File: config.mk
export PLATFORM = asap7
export DESIGN_NAME = spike_encoder
export DESIGN_NICKNAME = d
export VERILOG_FILES = /design/src/rtl/spike_encoder.sv
export SDC_FILE = /design/constraint.sdc
export NUM_CORES = 1
export LEC_CHECK = 0
export ABC_AREA = 1
export CORE_ASPECT_RATIO = 1.2
export CORE_MARGIN = 2
export CORE_UTILIZATION = 40
export CORNER = BC
export CTS_BUF_LIST = BUFx2_ASAP7_75t_R
export DETAILED_ROUTE_END_ITERATION = 7
export DONT_BUFFER_PORTS = 1
export PLACE_DENSITY = 0.69
export SYNTH_ARGS = -nofsm -noshare
export SYNTH_HDL_FRONTEND = slang
export SYNTH_SLANG_ARGS = --single-unit
File: constraint.sdc
# times in ps, capacitances in fF
create_clock -name clk -period 275 [get_ports clk]
set_clock_uncertainty 5 [all_clocks]
set_input_delay 41.25 -clock clk [delete_from_list [all_inputs] [get_ports clk]]
set_output_delay 41.25 -clock clk [all_outputs]
set_load 5 [all_outputs]
File: src/rtl/spike_encoder.sv
// Time-to-first-spike encoder: latches one pixel vector per gamma window and
// fires each non-zero channel once, earlier for brighter channels.
module spike_encoder #(
  parameter int NUM_SPIKES = 8,
  parameter int VBITS      = 3
) (
  input  logic                        clk,
  input  logic                        rst_n,
  input  logic                        clear,
  input  logic                        in_valid,
  output logic                        in_ready,
  input  logic [NUM_SPIKES*VBITS-1:0] pixels,
  output logic [NUM_SPIKES-1:0]       spikes_out,
  output logic                        window_end,
  output logic                        busy,
  output logic [1:0]                  state_dbg
);

  // Handshake: a vector transfers on a rising edge where in_valid & in_ready.
  // in_ready is offered only in IDLE and FLUSH, never during RUN or while
  // clear or reset is asserted; pixels are sampled only on that edge.

  typedef enum logic [1:0] {
    IDLE  = 2'd0,
    RUN   = 2'd1,
    FLUSH = 2'd2
  } state_t;

  localparam logic [VBITS-1:0] MAXV = '1;
  localparam logic [VBITS-1:0] LAST = MAXV - VBITS'(1);

  state_t                             state, state_next;
  logic [VBITS-1:0]                   tick, tick_next;
  logic [NUM_SPIKES-1:0][VBITS-1:0]   pix;
  logic                               accept;

  assign in_ready  = rst_n & ~clear & ((state == IDLE) | (state == FLUSH));
  assign accept    = in_valid & in_ready;
  assign busy      = (state != IDLE);
  assign state_dbg = state;

  always_comb begin
    state_next = state;
    tick_next  = tick;
    if (clear) begin
      state_next = IDLE;
      tick_next  = '0;
    end else begin
      case (state)
        IDLE: begin
          if (accept) begin
            state_next = RUN;
            tick_next  = '0;
          end
        end
        RUN: begin
          if (tick == LAST) state_next = FLUSH;
          tick_next = tick + VBITS'(1);
        end
        FLUSH: begin
          // Back-to-back windows restart RUN without an idle gap.
          state_next = accept ? RUN : IDLE;
          tick_next  = '0;
        end
        default: begin
          state_next = IDLE;
          tick_next  = '0;
        end
      endcase
    end
  end

  always_ff @(posedge clk or negedge rst_n) begin
    if (!rst_n) begin
      state <= IDLE;
      tick  <= '0;
      pix   <= '0;
    end else begin
      state <= state_next;
      tick  <= tick_next;
      if (accept) pix <= pixels;
    end
  end

  // Moore decode from registered state only; clear blanks outputs immediately.
  always_comb begin
    spikes_out = '0;
    for (int i = 0; i < NUM_SPIKES; i++) begin
      spikes_out[i] = (state == RUN) && !clear && (pix[i] != '0) &&
                      (tick == MAXV - pix[i]);
    end
  end

  assign window_end = (state == FLUSH) && !clear;

endmodule

======== Word level (Yosys, flattened, before mapping) ========
Cells that the tools add are included.
storage, ports and cells
  register bits after elaboration ......... 29
  latch bits .............................. 0
  memory bits (writable) .................. 0
  ROM bits ................................ 0
  bits of input ports ..................... 28
  output and inout bits ................... 13
  logic and storage cells ................. 75
  memories ................................ 0
operators by class
  $add $sub $neg .......................... 9
  $mul .................................... 0
  div/mod/pow operators ................... 0
  order comparisons ....................... 0
  eq/ne operators ......................... 13
  shift operators ......................... 0
  multiplexer cells ....................... 8
  bitwise gates (word level) .............. 5
  reduce and logical (&&, ||, !) cells .... 30
operator list
  operator                                                                number
  3-bit equality test                                                     8
  3-bit nonzero test                                                      8
  3-bit subtractor (first input constant)                                 8
  1-bit logical AND                                                       18
  2-bit two-way mux                                                       3
  3-bit two-way mux                                                       2
  3-bit inequality test (second input constant)                           2
  2-bit case mux with 3 select lines                                      1
  3-bit case mux with 2 select lines                                      1
  3-bit by 1-bit adder with 3-bit output (second input constant)          1
  1-bit bitwise AND                                                       3
  3-bit equality test (second input constant)                             1
  2-bit by 1-bit equality test with 1-bit output (second input constant)  1
  2-bit equality test (second input constant)                             1
  2-bit zero test                                                         1
  2-bit AND reduction                                                     1
  2-bit nonzero test                                                      1
  1-bit zero test                                                         1
  1-bit two-way mux                                                       1
  1-bit NOT                                                               1
  1-bit OR                                                                1

======== Longest topological paths before layout ========
Gate-level depths: netlist of the first run.
  word-level depth ........................ 7
  gate-level depth with buffers ........... 6
  depth with buffers taken out ............ 5

======== Worst setup path before layout of the first run ========
Ideal clock, no wire load.
  kind .................................... reg-to-output
  start point ............................. register tick[0]
  end point ............................... output port spikes_out[2]
  arrival time ............................ 147.3 ps
  data required time ...................... 228.8 ps
  setup slack ............................. 81.4 ps
  stages on the path, launching flop included .. 5
  path buffers ............................ 1
  cell sequence ........................... DFFASRHQNx1 -> BUFx2 -> XNOR2x2 -> OR3x1 -> NOR2x1
on the way
  cells in the longest elaborated chain, start to end .. 2
ends and longest elaborated chain
  element                   RTL line  text
  start: declaration        33        logic [VBITS-1:0] tick, tick_next;
  start signal: assignment  80        tick <= tick_next;
  3-bit equality test       90        (tick == MAXV - pix[i]);
  1-bit logical AND         89        spikes_out[i] = (state == RUN) && !clear && (pix[i] != '0) &&
  end: declaration          13        output logic [NUM_SPIKES-1:0] spikes_out,
No other way between the ends.

======== Final worst setup path of the first run ========
  start point ............................. register tick[1]
  end point ............................... output port spikes_out[3]
The elaborated chain is that of the path after synthesis.

==> results of run 1 <==
synthesized netlist by cell type, types with 2 or more instances:
library cell	count
INVx1	4
BUFx3	3
INVx2	3
AO21x1	9
AND2x2	8
NAND2x1	6
BUFx2	3
BUFx6f	3
NAND3x1	2
NOR2x1	35
OR3x1	9
DFFASRHQNx1	29
AND3x1	4
XNOR2x2	24
OAI21x1	3
AOI21x1	24
cell usage in the layout (no fill, tap or decap):
| master | count |
|---|---|
| BUFx2 | 31 |
| TIEHIx1 | 29 |
| NAND3x2 | 1 |
| DFFASRHQNx1 | 29 |
| AND3x1 | 4 |
| INVx2 | 4 |
| NAND2x1 | 6 |
| XNOR2x2 | 24 |
| NAND3x1 | 2 |
| NOR2x1 | 35 |
| AND2x2 | 8 |
| AOI21x1 | 24 |
| OA21x2 | 1 |
| BUFx6f | 2 |
| AO21x1 | 9 |
| BUFx3 | 1 |
| INVx1 | 4 |
| NOR2x2 | 1 |
| OR3x1 | 9 |
| OAI21x1 | 3 |
logic make-up after synthesis:
logic type | after synthesis | synth area share, %
AND/OR/NAND/NOR | 66 | 23.4
AO/OA/AOI/OAI | 37 | 15.3
flip-flops | 29 | 41.7
XOR/XNOR | 24 | 14.6
buffers and inverters | 16 | 4.81
other | 1 | 0.166
power by group through the flow:
| stage | combinational (uW) | sequential [uW] | clock, uW |
|---|---|---|---|
| floorplan | 128 | 210 | 0 |
| global placement | 128 | 216 | 0 |
| detailed placement | 129 | 217 | 0 |
| CTS | 142 | 213 | 84.5 |
| global route | 148 | 215 | 90.1 |
| finish | 141 | 212 | 82.8 |
sequential cells by signal, summed over array words and instances (netlist names):
register and cells:
pix 24, tick 3, state_dbg 2
area by class of cell:
| class | instances | area [um^2] | area share, % |
|---|---|---|---|
| Tie cell | 29 | 1.27 | 4.06 |
| Multi-Input combinational cell | 127 | 14.1 | 45.0 |
| Inverter | 7 | 0.350 | 1.12 |
| Tap cell | 64 | 1.87 | 5.97 |
| Timing Repair Buffer | 28 | 2.20 | 7.05 |
| Sequential cell | 29 | 11.0 | 35.2 |
| Clock inverter | 1 | 0.0583 | 0.187 |
| Clock buffer | 6 | 0.437 | 1.40 |
worst paths after layout:
kind | startpoint | end | slack [ps] | depth (start not counted)
setup reg to reg | state_dbg[0] | pix[14] | 82 | 6
hold / removal | pixels[8] | pix[8] | 10 | 3
min in group asynchronous | rst_n | pix[6] | 12 | 1
max in group asynchronous | rst_n | tick[0] | 232 | 1
hold reg to reg | pix[13] | pix[13] | 37 | 1
setup / recovery | tick[1] | spikes_out[3] | 33 | 3
worst max-delay path: cells and delay by family, from the launching register on:
family                    cells  cell delay, ps
xor gates and xnor gates      1              35
and+or+nand+nor               2              42
DFF                           1              81
through the flow:
stage	setup slack (ps)	hold slack, ps
global route	24.2	7.70
detailed placement	72.1	20.5
floorplan	81.4	19.3
global placement	73.8	20.7
finish	33.2	9.80
CTS	30.1	8.89
routing by layer:
metal	GRT usage, %	part of all wire (%)	routed length, um
M3	8.25	48	220
M6	0	0	0
M5	1.75	6.0	28
M4	2.20	8.4	39
M2	7.45	38	174
M7	0	0	0
==> impl_metrics.env, run 1 <==
export IMPL_ys_flop_type="DFFASRHQNx1"
export IMPL_cp_end_kind="output pin"
export IMPL_report_final_slew_viol_count=0
export IMPL_cts_root_buffer="BUFx2"
export IMPL_place_area_um2=28.9
export IMPL_grt_ovfl_total=0
export IMPL_die_x_um=11.4
export IMPL_seqPwrFrac_pct=48.6
export IMPL_cp_slowest_stage_delay_ps=81
export IMPL_num_vias=1563
export IMPL_clockBufferDepth=2
export IMPL_wl_per_cell_um=1.59
export IMPL_critPathKind="register to output pin"
export IMPL_vdd_drop_max_uv=2260
export IMPL_diodes=0
export IMPL_p_leak_uw=0.0155
export IMPL_postCtsSetupBuffers=0
export IMPL_worstMarginPinSlew_ps=91.8
export IMPL_p_sw_share_pct=33.2
export IMPL_arrival_ps=196
export IMPL_fin_setup_tns_ps=0
export IMPL_internal_power_uw=291
export IMPL_finalHoldViolations=0
export IMPL_critPathMaxFanout=11
export IMPL_yosysTopAreaCell="DFFASRHQNx1"
export IMPL_io_buffer_count=0
export IMPL_gp_congestion=0.515
export IMPL_path_clk_slew_ps=20
export IMPL_drt_total_wl_um=463
export IMPL_synth_cell_area_um2=26.4
export IMPL_ys_warn_count=1
export IMPL_status="completed"
export IMPL_grt_max_degree=31
export IMPL_grt_pass1_vias=1577
export IMPL_place_inst=259
export IMPL_clock_sinks=29
export IMPL_dieArea_um2=147
export IMPL_rsz0062_at_grt="false"
export IMPL_worstSetupStartpointType="register"
export IMPL_firstDrtPassIters=3
export IMPL_rows=32
export IMPL_max_slew_margin_pct=71.3
export IMPL_die_h_um=12.9
export IMPL_critPathSlowestCell="DFFASRHQNx1"
export IMPL_max_freq_mhz=4140
export IMPL_final_core_util_pct=49.2
export IMPL_clk_insertion_delay_late_ps=35
export IMPL_final_nets=255
export IMPL_finalInstanceArea_um2=31.2
export IMPL_drt_iter0_drc=40
export IMPL_synth_seq_area_share_pct=41.7
export IMPL_grt_pass1_wl_um=762
export IMPL_ys_seq_elements=29
export IMPL_powerDensity_nw_per_um2=14000
export IMPL_fillers=310
export IMPL_fp_coreArea_um2=63.5
export IMPL_hold_class="primary input to register"
export IMPL_ant_nets=0
export IMPL_hold_buffers=25
export IMPL_crit_chain="XNOR2x2 -> OR3x1 -> NOR2x1"
export IMPL_h_tree_depth=2
export IMPL_required_ps=229
export IMPL_period_needed_ps=242
export IMPL_p_switching_uw=145
export IMPL_postSynth_asyncResetShare_pct=100
export IMPL_via_per_inst=5.37
export IMPL_total_power_uw=436
export IMPL_yosys_top_cells_area="DFFASRHQNx1 (42%), XNOR2x2 (15%), NOR2x1 (12%)"
export IMPL_setup_viol=0
export IMPL_synthCells=173
export IMPL_cap_violations=0
export IMPL_yosysTopAreaCellShare_pct=41.7
export IMPL_drc_errors=0
export IMPL_start_util_pct=41.6
export IMPL_power_clock_fraction_pct=19.0
export IMPL_cts_tree="built"
export IMPL_ys_types=20
export IMPL_ios=41
export IMPL_post_layout_nonfiller_instances=291
export IMPL_share_comb_of_total_power_pct=32.4
export IMPL_gr_usage_all_layers_pct=4.02
export IMPL_areaGrowthSynthToFinish_pct=18.5
export IMPL_post_route_period_util_pct=87.9
export IMPL_drive_above_1_share_pct=32.2
export IMPL_place_hpwl_um=347
export IMPL_cts_buffers=5
export IMPL_postSynthAreaPerCell_um2=0.152
export IMPL_ctsResizeCount=0
(Power assumes the default switching activity.)
==> inputs of run 2 (changes only) <==
Settings changed: PLACE_DENSITY 0.69 to 0.71.
Clock period 275 ps to 220 ps, I/O delays scaled along.
==> impl_metrics.env, run 2 (synthesized netlist as in run 1, its figures left out) <==
export IMPL_critPathMaxFanout=5
export IMPL_dieArea_um2=147
export IMPL_wl_per_cell_um=1.61
export IMPL_wl_m3_um=252
export IMPL_fillers=333
export IMPL_die_h_um=12.9
export IMPL_path_clk_slew_ps=20
export IMPL_drive_above_1_share_pct=41.0
export IMPL_wl_m4_um=41
export IMPL_areaGrowthSynthToFinish_pct=26.6
export IMPL_worstHoldStart="pixels[7]"
export IMPL_start_util_pct=41.6
export IMPL_max_slew_margin_pct=70.8
export IMPL_grt_max_degree=30
export IMPL_cts_root_buffer="BUFx2"
export IMPL_cts_buffers=5
export IMPL_r2r_cells=6
export IMPL_powerDensity_nw_per_um2=16900
export IMPL_cp_end_kind="output pin"
export IMPL_fp_coreArea_um2=63.5
export IMPL_power_clock_fraction_pct=18.7
export IMPL_worstSetupStartpointType="register"
export IMPL_period_needed_ps=215
export IMPL_required_ps=182
export IMPL_post_route_period_util_pct=97.8
export IMPL_setup_viol=0
export IMPL_gp_congestion=0.531
export IMPL_rows=32
export IMPL_rsz0062_at_grt="true"
export IMPL_final_core_util_pct=52.6
export IMPL_ant_nets=0
export IMPL_num_vias=1694
export IMPL_internal_power_uw=372
export IMPL_vdd_drop_max_uv=2640
export IMPL_finalHoldViolations=0
export IMPL_r2r_setup_slack_ps=40
export IMPL_drt_total_wl_um=505
export IMPL_ios=41
export IMPL_p_switching_uw=192
export IMPL_fin_setup_tns_ps=0
export IMPL_clk_insertion_delay_late_ps=36
export IMPL_final_common_cell="BUFx2"
export IMPL_dp_slack_ps=26.5
export IMPL_h_tree_depth=2
export IMPL_largest_register="pix"
export IMPL_diodes=0
export IMPL_drt_iter0_drc=53
export IMPL_share_comb_of_total_power_pct=34.9
export IMPL_holdPathStages=3
export IMPL_clockBufferDepth=2
export IMPL_place_hpwl_um=352
export IMPL_p_leak_uw=0.0174
export IMPL_cap_violations=0
export IMPL_firstDrtPassIters=2
export IMPL_final_cell_mix="BUFx2 (46), NOR2x1 (29), DFFASRHQNx1 (29), TIEHIx1 (29)"
export IMPL_final_nets=277
export IMPL_clock_sinks=29
export IMPL_via_per_inst=5.41
export IMPL_r2r_start="state_dbg[0]"
export IMPL_gr_usage_all_layers_pct=4.23
export IMPL_report_final_slew_viol_count=0
export IMPL_io_buffer_count=0
export IMPL_p_sw_share_pct=34.0
export IMPL_hold_end="pix[7]"
export IMPL_holdWs_ps=1.45
export IMPL_arrival_ps=177
export IMPL_status="completed"
export IMPL_wl_m2_um=180
export IMPL_grt_pass1_vias=1591
export IMPL_largest_reg_flops=24
export IMPL_timing_rr_end="pix[14]"
export IMPL_die_x_um=11.4
export IMPL_drc_errors=0
export IMPL_worstMarginPinSlew_ps=93.3
export IMPL_grt_ovfl_total=0
export IMPL_hold_class="primary input to register"
export IMPL_seqPwrFrac_pct=46.4
export IMPL_grt_pass1_wl_um=801
export IMPL_fin_ws_ps=4.79
export IMPL_cts_tree="built"
export IMPL_max_freq_mhz=4650
export IMPL_critPathKind="register to output pin"
## run 2: stage by stage
step | total power (uW) | cells | cell area [um^2]
2_1_floorplan | 422 | 201 | 27.6
3_3_place_gp | 433 | 263 | 29.3
3_5_place_dp | 435 | 263 | 29.3
4_1_cts | 556 | 298 | 31.9
5_1_grt | 587 | 313 | 33.4
6_report | 565 | 313 | 33.4
## run 2: final cells by class
cell class | count | area [um^2] | area share, %
multi-input combinational | 128 | 14.5 | 43.5
tie | 29 | 1.27 | 3.80
tap | 64 | 1.87 | 5.59
clock buffer | 6 | 0.437 | 1.31
clock inverter | 1 | 0.0583 | 0.175
timing repair buffer | 49 | 3.88 | 11.6
sequential | 29 | 11.0 | 32.9
inverter | 7 | 0.350 | 1.05
## run 2: power by group through the flow
stage	logic, uW	registers, uW	clock network [uW]
floorplan	159	263	0
global placement	164	269	0
detailed placement	165	270	0
CTS	186	263	107
global route	206	266	116
finish	197	262	106
## run 2: worst max path at each step
| stage | end | slack (ps) | startpoint |
|---|---|---|---|
| 6_report | spikes_out[0] | 5 | state_dbg[1] |
| 4_1_cts | spikes_out[3] | 2 | state_dbg[1] |
| 3_5_place_dp | spikes_out[0] | 27 | state_dbg[1] |
| 5_1_grt | spikes_out[0] | -4 | state_dbg[1] |
| 3_3_place_gp | spikes_out[4] | 26 | state_dbg[1] |
| 2_1_floorplan | spikes_out[2] | 35 | tick[0] |
## run 2: timing repair
item | 4_1_cts | 5_1_grt
endpoints found under the setup margin | 8 | 8
gates cloned | 1 | 0
pin swaps | 1 | 3
hold buffers | 25 | 15
endpoints found under the hold margin | 53 | 15
setup buffers | 2 | 0
gates resized for setup | 2 | 6
## run 2: critical path: stages (launching register included)
cell	delay, ps
DFFASRHQNx1	49
INVx2	17
OR3x2	34
AO21x1	20
NOR2x1	19
## run 2: metal layers
metal  GRT usage (%)  vias up  share of wire, %
M1                 -      677                 -
M2              8.26      919                36
M3              8.52       69                50
M4              2.12       29               8.1
M5              1.78        0               5.9
M6                 0        0                 0
M7                 0        -                 0
